$ cat src/rtl/sd_read_arbiter.sv
// sd_read_arbiter: two-channel round-robin sector read scheduler for a shared SD read engine
module sd_read_arbiter #(
  parameter bit LOOP         = 1'b0,
  parameter int BUSY_TIMEOUT = 255
) (
  input  logic        sd_clk,
  input  logic        rst_n,
  input  logic        sd_init_done,
  input  logic        rd_busy,
  output logic        rd_start_en,
  output logic [31:0] rd_sec_addr,
  output logic        rd_owner,
  output logic        rd_owner_valid,
  input  logic        ch0_en,
  input  logic [31:0] ch0_start_section,
  input  logic [31:0] ch0_end_section,
  input  logic        ch0_fifo_almost_full,
  output logic        ch0_active,
  output logic        ch0_done,
  input  logic        ch1_en,
  input  logic [31:0] ch1_start_section,
  input  logic [31:0] ch1_end_section,
  input  logic        ch1_fifo_almost_full,
  output logic        ch1_active,
  output logic        ch1_done
);
  typedef enum logic [1:0] {IDLE, ISSUE, WAIT_BUSY, WAIT_DONE} state_t;
  localparam int TW = $clog2(BUSY_TIMEOUT + 1);
  state_t state, state_nxt;
  logic [TW-1:0] cnt;
  logic [1:0] en, en_q, aff, active, done, elig, own;
  logic [1:0][31:0] start, stop, ptr;
  logic busy_q, rr_last, gnt, tmo, comp;
  assign en = {ch1_en, ch0_en};
  assign aff = {ch1_fifo_almost_full, ch0_fifo_almost_full};
  assign start = {ch1_start_section, ch0_start_section};
  assign stop = {ch1_end_section, ch0_end_section};
  assign {ch1_active, ch0_active} = active;
  assign {ch1_done, ch0_done} = done;
  assign elig = active & ~aff & {2{sd_init_done}};
  assign gnt = &elig ? ~rr_last : elig[1];
  assign tmo = cnt == TW'(BUSY_TIMEOUT - 1);
  assign comp = state == WAIT_DONE && busy_q && !rd_busy;
  assign rd_start_en = state == ISSUE;
  assign rd_owner_valid = state != IDLE;
  assign own = {rd_owner_valid & rd_owner, rd_owner_valid & ~rd_owner};
  always_ff @(posedge sd_clk) begin
    if (!rst_n) state <= IDLE;
    else state <= state_nxt;
  end
  always_comb begin
    state_nxt = state == IDLE      ? (|elig ? ISSUE : IDLE) :
                state == ISSUE     ? WAIT_BUSY :
                state == WAIT_BUSY ? (rd_busy ? WAIT_DONE : tmo ? IDLE : WAIT_BUSY) :
                                     (comp ? IDLE : WAIT_DONE);
  end
  always_ff @(posedge sd_clk) begin
    if (!rst_n) begin
      cnt <= '0;
      en_q <= '0;
      busy_q <= 1'b0;
      rr_last <= 1'b1;
      rd_sec_addr <= '0;
      rd_owner <= 1'b0;
      active <= '0;
      done <= '0;
      ptr <= '0;
    end else begin
      busy_q <= rd_busy;
      cnt <= state == WAIT_BUSY ? cnt + 1'b1 : '0;
      if (state == IDLE && |elig) begin
        rd_sec_addr <= ptr[gnt];
        rd_owner <= gnt;
        rr_last <= gnt;
      end
      for (int i = 0; i < 2; i++) begin
        done[i] <= 1'b0;
        if (!own[i]) en_q[i] <= en[i];
        if (comp && own[i]) begin
          if (!en[i] || !active[i]) active[i] <= 1'b0;
          else if (ptr[i] != stop[i]) ptr[i] <= ptr[i] + 32'd1;
          else if (LOOP) ptr[i] <= start[i];
          else begin
            done[i] <= 1'b1;
            active[i] <= 1'b0;
          end
        end else if (!own[i] && en[i] && !en_q[i]) begin
          ptr[i] <= start[i];
          active[i] <= !(start[i] > stop[i]);
          done[i] <= start[i] > stop[i];
        end else if (!own[i] && !en[i] && en_q[i]) begin
          active[i] <= 1'b0;
        end
      end
    end
  end
endmodule
$ cat config.mk
export PLATFORM = ihp-sg13g2
export DESIGN_NAME = sd_read_arbiter
export DESIGN_NICKNAME = d
export VERILOG_FILES = /design/src/rtl/sd_read_arbiter.sv
export SDC_FILE = /design/constraint.sdc
export NUM_CORES = 1
export LEC_CHECK = 0
export ABC_CLOCK_PERIOD_IN_PS = 1700
export BUFFER_PORTS_ARGS = -buffer_cell sg13g2_buf_2
export CAP_MARGIN = 20
export CORE_MARGIN = 35
export CORE_UTILIZATION = 53
export DETAILED_ROUTE_END_ITERATION = 8
export HOLD_SLACK_MARGIN = 0.06
export PLACE_DENSITY = 0.79
export SYNTH_ARGS = -nofsm -noshare
export SYNTH_HDL_FRONTEND = slang
export SYNTH_SLANG_ARGS = --single-unit
$ cat constraint.sdc
create_clock -name sd_clk -period 1.7 [get_ports sd_clk]
set_input_delay 0.425 -clock sd_clk [delete_from_list [all_inputs] [get_ports sd_clk]]
set_output_delay 0.425 -clock sd_clk [all_outputs]
set_load 0.01 [all_outputs]
==> reports/results.tsv, run 1 <==
stage	metric	value	unit
synthesis	ys_seq_area_frac	0.339	
route	wl_per_cell	28.1	um
setup_path	crit_slowest_cell	dfrbpq_1	
setup_path	slowest_delay	180	ps
global_routing	grt_pass1_wl	73900	um
global_routing	grt-busiest-layer	Metal2	
synthesis	synth_cell_types	32	
synthesis	yosys_warnings	1	
setup_path	path_class	flop to flop	
sta	maxSlewHeadroom	0.886	
floorplanning	core	30700	um^2
placement	hpwl	41600	um
clock_network	path_clk_slew	20	ps
setup_path	crit_fanout	8	
finish	antenna_cells	0	
finish	design_area	22000	um^2
run	drv_cap	0	
global_routing	grt_antenna_before_repair	0	
floorplanning	taps	0	
synthesis	synth.avg_cell_area	12.9	um^2
route	routed_wl	50600	um
global_routing	grt_max_degree	17	
clock_network	htreeDepth	5	
run_status	violations	fanout limit	
clock_network	clk_path_buf_depth	3	
global_routing	grt_pass1_vias	10400	
clock_network	clockRootBuffer	buf_8	
synthesis	netlist.area_leader.share	0.339	
setup_path	worstPathCellList	buf_1 > xor2_1 > nor4_2 > nand4_1 > nor2_1 > o21ai_1 > buf_1 > buf_1 > o21ai_1 > nand2_1 > a21oi_1	
route	viasPerCell	6.15	
finish	layout_common_cells	buf_1, buf_2, o21ai_1	
floorplanning	fp.dieW	247	um
finish	drive_gt1_frac	0.169	
setup_path	cpMostUsedCell	buf_1	
global_routing	use_metal4	0.00195	
setup_path	startpoint_type	flop	
synthesis	ys_ff_latch	115	
route	metal4_length	4030	um
sta	fin_crit_sh	0.963	
setup_path	cp.required	1940	ps
sta	fin_skew	8.11	ps
floorplanning	die_area	61000	um^2
finish	layout.nets	1922	
finish	final_common_cell	buf_1	
power_and_ir_drop	cellLeakagePower	0.679	uW
placement	gp_congestion	0.561	
power_and_ir_drop	irDropWorstVdd	0.0219	V
setup_path	worst_setup_path_end_kind	flop	
route	dr.pass1.iters	5	
route	ant_nets	0	
power_and_ir_drop	p_per_area	415	nW/um^2
placement	port_buffers	174	
placement	place_area	20200	um^2
global_routing	grtUsagemetal3	0.160	
synthesis	netlist_area	16600	um^2
sta	hold_viol	0	
sta	slew_viol_final	0	
global_routing	grt_use_total	0.105	
floorplanning	die-height	247	um
synthesis	yosys-top-cells-area	dfrbpq_1, o21ai_1, nor2_1	
clock_network	cts_buffers	49	
synthesis	synth_top_cell_by_area	dfrbpq_1	
setup_path	crit_buf_inv	3	
floorplanning	start_util	0.541	
global_routing	grt.overflow.total	0	
floorplanning	rows	46	
power_and_ir_drop	power.total	9120	uW
clock_network	clkSinkCount	115	
setup_path	cp.arrival	1870	ps
global_routing	metal2_usage	0.270	
clock_network	cts_tree	done	
hold_path	holdCritPathClass	input port to flop	
synthesis	syn_inst	1285	
sta	period_minus_slack	1640	ps
setup_path	cpLargestDelayFamily	simple AND/OR/NAND/NOR gates	
sta	fmax	611	MHz
route	wl_metal2	25200	um
finish	syn_to_final_growth	32.4	%
clock_network	clk_latency	370	ps
sta	setup_viol	0	
route	wl_metal3	21200	um
floorplanning	boundaryPins	175	
route	drc	0	
route	drt_iter0_markers	1000	
sta	rsz0062_at_grt	yes	
route	via_count	11000	
sta	drv_fanout	1	
run_status	outcome	complete, but fails checks	
sta	tightest_slew	287	ps
clock_network	hold_buffers	0	
-- repair_timing --
item	4_1_cts	5_1_grt
setup buffers	0	14
gates resized for setup	1	35
cloned	0	0
pin swaps	0	24
endpoints found under the setup margin	13	62
-- where the power goes --
| part | internal [uW] | switching (uW) | total (uW) |
|---|---|---|---|
| sequential | 3880 | 97.7 | 3970 |
| clock | 2810 | 1150 | 3960 |
| combinational | 518 | 677 | 1190 |
| total | 7200 | 1920 | 9120 |
-- worst reg2reg max path, stage delays in order, from the launching register on --
cell	delay [ps]
dfrbpq_1	180
buf_1	150
xor2_1	160
nor4_2	170
nand4_1	150
nor2_1	120
o21ai_1	110
buf_1	90
buf_1	140
o21ai_1	70
nand2_1	70
a21oi_1	90
-- state kept, by name, summed over array words and instances (netlist names) --
signal,count
rd_sec_addr,32
cnt,8
busy_q,1
rd_owner,1
ptr,64
done,2
state,2
en_q,2
rr_last,1
active,2
-- stage by stage --
stage | instances | hold WS [ps] | TNS (ps) | setup slack (ps) | util
6_report | 1797 | 273 | 0 | 62.9 | 0.716
5_1_grt | 1797 | 256 | -195 | -49.2 | 0.716
4_1_cts | 1783 | 246 | 0 | 9.99 | 0.708
3_5_place_dp | 1721 | 314 | -6920 | -171 | 0.657
3_3_place_gp | 1721 | 310 | -4000 | -127 | 0.657
2_1_floorplan | 1399 | 294 | 0 | 14.5 | -
-- cells in the mapped netlist (all sizes together) --
master and number:
dfrbpq 115, or2 17, a21o 13, and3 12
nand3b 6, xor2 54, a221oi 29, nor2b 36
nor2 135, or3 3, and4 10, nor3 22
tiehi 1, and2 38, or4 1, buf 112
mux2 1, a21oi 73, a22oi 41, o21ai 166
inv 65, nand2b 75, nor4 29, nand3 40
nand4 31, xnor2 47, nand2 113
-- path summary, 6_finish.rpt --
check | startpoint | to | slack, ps | cells past startpoint
setup / recovery | ptr[34]$_SDFFE_PN0P_ | ptr[42]$_SDFFE_PN0P_ | 60 | 11
setup reg to reg | ptr[34]$_SDFFE_PN0P_ | ptr[42]$_SDFFE_PN0P_ | 60 | 11
hold / removal | rst_n | rr_last$_SDFFE_PN1P_ | 270 | 2
hold reg to reg | en_q[0]$_SDFFE_PN0N_ | en_q[0]$_SDFFE_PN0N_ | 320 | 2
-- routing by layer --
metal | up-vias | part of all wire
Metal2 | 4982 | 0.50
Metal5 | - | 0.0032
Metal3 | 668 | 0.42
Metal4 | 26 | 0.080
Metal1 | 5373 | -
-- logic make-up after synthesis --
family          after synthesis  synth area share
simple gates                568             0.299
xor+xnor                    101            0.0882
flops                       115             0.339
other cells                   1          0.000437
buf+inv                     177            0.0793
compound gates              322             0.193
mux                           1           0.00109
-- area by class of cell --
type | count | area (um^2)
multi-input cells | 992 | 9770
fillers | 1507 | 8720
flip-flops and latches | 115 | 5660
repair buffers | 448 | 3810
clock buffers | 49 | 1500
tie cells | 115 | 835
inverters | 65 | 354
clock inverters | 13 | 70.8
Note: power is estimated with default switching activity, not from simulation.
==> run 2, diff against run 1 <==
==> constraint.sdc (replaced) <==
create_clock -name sd_clk -period 1.7 [get_ports sd_clk]
set_input_delay 0.17 -clock sd_clk [delete_from_list [all_inputs] [get_ports sd_clk]]
set_output_delay 0.17 -clock sd_clk [all_outputs]
set_load 0.01 [all_outputs]
==> reports/results.tsv, run 2 (same netlist as run 1, synthesis figures left out) <==
stage	metric	value	unit	change
run_status	outcome	complete, but fails checks		
run_status	violations	fanout limit		
setup_path	worst_setup_path_end_kind	flop		
finish	layout_common_cells	buf_2, o21ai_1, buf_1		
sta	fin_crit_sh	0.975		+0.0120
route	ant_nets	0		unchanged
finish	largest-register	ptr		
finish	final_common_cell	buf_2		
finish	fillCellCount	1535		+1.9%
setup_path	crit_buf_inv	0		-3
setup_path	path_class	flop to flop		
floorplanning	die-height	247	um	unchanged
global_routing	grt.overflow.total	0		unchanged
setup_path	cp.arrival	1910	ps	+40 ps
setup_path	crit_fanout	3		-5
sta	rsz0062_at_grt	yes		
finish	drive_gt1_frac	0.162		-0.00684
global_routing	grt_antenna_before_repair	0		unchanged
clock_network	clk_path_buf_depth	3		unchanged
run	drv_cap	0		unchanged
route	routed_wl	49700	um	-1.7%
floorplanning	core	30700	um^2	unchanged
placement	gp_congestion	0.576		+2.7%
clock_network	clockRootBuffer	buf_8		
floorplanning	rows	46		unchanged
setup_path	cp.required	1950	ps	about the same
finish	syn_to_final_growth	29.2	%	
clock_network	path_clk_slew	20	ps	about the same
sta	drv_fanout	1		unchanged
clock_network	clk_latency	370	ps	about the same
finish	multiInputGateArea	9770	um^2	about the same
clock_network	cts_buffers	49		unchanged
finish	layout.nets	1856		-3.4%
sta	fin_skew	7.89	ps	-0.224 ps
route	dr.pass1.iters	5		unchanged
global_routing	grt_use_total	0.104		-0.000929
setup_path	r2r_setup_slack	40	ps	-20 ps
setup_path	worstPathCellList	nand3_1 > nor4_2 > nand4_1 > nor4_2 > nand4_1 > o21ai_1 > a22oi_1 > nor2_2		
power_and_ir_drop	irDropWorstVdd	0.0109	V	-50%
sta	slew_viol_final	0		unchanged
setup_path	slowest_delay	240	ps	+60 ps
setup_path	cpLargestDelayFamily	simple AND/OR/NAND/NOR gates		
global_routing	grt_max_degree	17		unchanged
finish	largest_register_ffs	64		unchanged
clock_network	cts_tree	done		
route	via_count	10700		-3.2%
clock_network	clkSinkCount	115		unchanged
floorplanning	taps	0		unchanged
finish	top_regs	ptr x64, rd_sec_addr x32, cnt x8		
floorplanning	fp.dieW	247	um	unchanged
finish	final_core_util	0.699		-0.0172
floorplanning	die_area	61000	um^2	unchanged
route	drc	0		unchanged
route	wl_per_cell	28.7	um	+2.1%
sta	hold_viol	0		unchanged
setup_path	crit_slowest_cell	nor4_2		
power_and_ir_drop	power.total	9080	uW	-0.50%
global_routing	grt_pass1_vias	10200		-1.1%
placement	port_buffers	174		unchanged
global_routing	grt_pass1_wl	73400	um	-0.74%
sta	fmax	603	MHz	-1.2%
finish	antenna_cells	0		unchanged
sta	tightest_slew	313	ps	+25.8 ps
sta	period_minus_slack	1660	ps	+20.4 ps
floorplanning	start_util	0.541		unchanged
power_and_ir_drop	cellLeakagePower	0.705	uW	+3.9%
route	viasPerCell	6.18		+0.51%
setup_path	startpoint_type	flop		
power_and_ir_drop	p_per_area	423	nW/um^2	+2.0%
clock_network	htreeDepth	5		unchanged
sta	setup_viol	0		unchanged
placement	hpwl	40900	um	-1.7%
hold_path	holdCritPathClass	input port to flop		
sta	maxSlewHeadroom	0.875		-0.0103
floorplanning	boundaryPins	175		unchanged
finish	seq_area	5640	um^2	-0.29%
sta	fin_setup_tns	0	ps	unchanged
route	drt_iter0_markers	919		-8.1%
[run 2: cell count changes in the layout (fill, tap and decap cells not counted), moves of 3 or more]
cell	change
buf_1	-60
buf_8	-3
dlygate4sd3_1	+7
buf_2	-4
dfrbpq_1	+9
dfrbpq_2	-9
buf_4	-6
[run 2: power by group]
part / internal, uW / switching, uW
Clock: 2810 / 1150
Sequential: 3870 / 94.8
Combinational: 486 / 673
Total: 7170 / 1910
[run 2: final timing paths]
check                              start                           to  depth (start not counted)
max reg2reg          ptr[3]$_SDFFE_PN0P_         ptr[31]$_SDFFE_PN0P_                          8
min                ch1_start_section[18]         ptr[50]$_SDFFE_PN0P_                          3
max                  ptr[3]$_SDFFE_PN0P_         ptr[31]$_SDFFE_PN0P_                          8
min reg2reg  rd_sec_addr[3]$_SDFFE_PN0P_  rd_sec_addr[3]$_SDFFE_PN0P_                          2
[run 2: per-stage QoR]
stage          hold slack, ps  setup slack, ps  area (um^2)  instances
2_1_floorplan             257             14.5        17400       1399
3_3_place_gp              304            -56.3        19600       1657
3_5_place_dp              311            -62.1        19600       1658
4_1_cts                  60.2             6.26        21300       1726
5_1_grt                  60.2            -33.5        21500       1731
6_report                 85.2             42.5        21500       1731
[run 2: repair_timing]
action                                 CTS  global route
gates resized for setup                  1            26
endpoints found under the hold margin    7             1
pin swaps                                1            14
setup buffers                            0             4
hold buffers                             6             1
setup endpoints to repair                2            55
[run 2: routing by layer]
layer	wire length [um]	up-vias	track usage
Metal5	48	-	0
Metal4	3640	9	0.00730
Metal3	21300	526	0.161
Metal2	24800	4914	0.258
Metal1	-	5248	-
[run 2: cell type report]
class | instances | share of cell area
clock buffers | 49 | 0.0701
clock inverters | 13 | 0.00330
multi-input cells | 992 | 0.455
tie cells | 115 | 0.0389
flip-flops and latches | 115 | 0.263
repair buffers | 382 | 0.153
inverters | 65 | 0.0165
[run 2: worst min-delay path, stage by stage]
cell,delay (ps)
buf_2,80
o21ai_1,90
a221oi_1,70
==> run 3, diff against run 2 <==
--- a/config.mk
+++ b/config.mk
@@ -11,4 +11,5 @@
 export CORE_MARGIN = 35
 export CORE_UTILIZATION = 53
+export CTS_CLUSTER_SIZE = 5
 export DETAILED_ROUTE_END_ITERATION = 8
 export HOLD_SLACK_MARGIN = 0.06
==> constraint.sdc (replaced) <==
create_clock -name sd_clk -period 1.7 [get_ports sd_clk]
set_input_delay 0.34 -clock sd_clk [delete_from_list [all_inputs] [get_ports sd_clk]]
set_output_delay 0.34 -clock sd_clk [all_outputs]
set_load 0.01 [all_outputs]
==> reports/results.tsv, run 3 (same netlist as run 1, synthesis figures left out) <==
stage	metric	value	unit	change
run_status	outcome	complete, but fails checks		
run_status	violations	fanout limit		
global_routing	grt_use_total	0.105		+0.000805
finish	layout_common_cells	buf_2, o21ai_1, buf_1		
clock_network	clk_latency	370	ps	about the same
setup_path	cp.required	1940	ps	about the same
route	wl_per_cell	28.9	um	+0.59%
placement	gp_congestion	0.546		-5.1%
placement	dp_cells	1669		+0.66%
sta	whs	210	ps	+125 ps
power_and_ir_drop	power.total	9130	uW	+0.57%
floorplanning	fp.dieW	247	um	unchanged
clock_network	cts_tree	done		
setup_path	crit_fanout	6		+3
global_routing	grt_max_degree	17		unchanged
power_and_ir_drop	p_per_area	423	nW/um^2	-0.11%
global_routing	grt_antenna_before_repair	0		unchanged
sta	rsz0062_at_grt	yes		
finish	antenna_cells	0		unchanged
global_routing	grt_pass1_wl	73800	um	+0.60%
route	dr.pass1.iters	5		unchanged
sta	setup_viol	0		unchanged
floorplanning	rows	46		unchanged
setup_path	startpoint_type	flop		
finish	multiInputGateArea	9770	um^2	about the same
finish	fillCellCount	1587		+3.4%
sta	hold_viol	0		unchanged
global_routing	grt.overflow.total	0		unchanged
floorplanning	start_util	0.541		unchanged
finish	largest_register_ffs	64		unchanged
route	drt_iter0_markers	912		-0.76%
floorplanning	taps	0		unchanged
route	viasPerCell	6.27		+1.5%
clock_network	path_clk_slew	30	ps	about the same
route	routed_wl	50300	um	+1.1%
route	drc	0		unchanged
setup_path	cp.arrival	1920	ps	about the same
sta	drv_fanout	1		unchanged
sta	tightest_slew	405	ps	+92.5 ps
sta	period_minus_slack	1680	ps	+19.3 ps
finish	largest-register	ptr		
floorplanning	die-height	247	um	unchanged
clock_network	clk_path_buf_depth	3		unchanged
setup_path	worst_setup_path_end_kind	flop		
route	via_count	10900		+1.9%
floorplanning	boundaryPins	175		unchanged
power_and_ir_drop	cellLeakagePower	0.689	uW	-2.3%
finish	final_core_util	0.704		+0.00473
finish	layout.nets	1864		+0.43%
finish	top_regs	ptr x64, rd_sec_addr x32, cnt x8		
clock_network	clockRootBuffer	buf_8		
finish	syn_to_final_growth	30.1	%	
sta	fin_crit_sh	0.986		+0.0114
floorplanning	die_area	61000	um^2	unchanged
hold_path	holdCritPathClass	input port to flop		
finish	final_common_cell	buf_2		
finish	seq_area	5650	um^2	+0.16%
floorplanning	core	30700	um^2	unchanged
sta	fin_setup_tns	0	ps	unchanged
run	drv_cap	0		unchanged
sta	maxSlewHeadroom	0.838		-0.0369
finish	drive_gt1_frac	0.173		+0.0108
placement	hpwl	41300	um	+0.97%
route	ant_nets	0		unchanged
sta	fin_skew	8.07	ps	+0.179 ps
sta	fmax	596	MHz	-1.2%
clock_network	htreeDepth	5		unchanged
global_routing	grt_pass1_vias	10300		+0.17%
sta	slew_viol_final	0		unchanged
power_and_ir_drop	irDropWorstVdd	0.0132	V	+21%
clock_network	clkSinkCount	115		unchanged
setup_path	path_class	flop to flop		
clock_network	cts_buffers	49		unchanged
finish	fin_cells	1739		+0.46%
placement	port_buffers	174		unchanged
## run 3: final timing paths
path,startpoint,end,slack [ps],depth (start not counted)
worst max-delay path,ptr[23]$_SDFFE_PN0P_,ptr[31]$_SDFFE_PN0P_,20,10
worst min-delay path,rst_n,ptr[25]$_SDFFE_PN0P_,210,2
worst max register to register,ptr[23]$_SDFFE_PN0P_,ptr[31]$_SDFFE_PN0P_,20,10
worst min register to register,rd_sec_addr[15]$_SDFFE_PN0P_,rd_sec_addr[15]$_SDFFE_PN0P_,330,2
## run 3: timing repair
action | in CTS | in global routing
gates resized for setup | 1 | 36
hold buffers | 0 | 0
setup buffers | 1 | 7
endpoints found under the hold margin | 0 | 0
endpoints found under the setup margin | 8 | 53
pin swaps | 1 | 19
## run 3: report_power, final
part	total [uW]	switching (uW)	internal [uW]
clock network	3980	1170	2810
logic	1190	679	507
registers	3970	95.5	3870
## run 3: metal layers
metal   global-route usage  vias to the layer above  routed length [um]
Metal4             0.00236                        8                3890
Metal2               0.269                     4985               25100
Metal1                   -                     5265                   -
Metal3               0.160                      645               21200
Metal5                   0                        -                  36
## run 3: layout make-up
class	instances	area share
Clock inverter	13	0.00327
Tie cell	115	0.0386
Timing Repair Buffer	390	0.158
Sequential cell	115	0.261
Inverter	65	0.0165
Clock buffer	49	0.0696
Multi-Input combinational cell	992	0.452
## run 3: stage by stage
step / setup slack (ps) / cell area (um^2)
6_report: 23.2 / 21600
5_1_grt: -50.2 / 21600
4_1_cts: 16.0 / 21400
3_5_place_dp: -103 / 19800
3_3_place_gp: -43.1 / 19800
2_1_floorplan: 14.5 / 17400
## run 3: critical path, stage by stage, from the launching register on
cell	delay, ps
dfrbpq_1	230
xnor2_1	150
nand4_1	210
nor4_2	230
a21oi_2	100
o21ai_1	160
buf_4	160
buf_1	90
a21o_1	80
a22oi_1	80
nor2_2	60
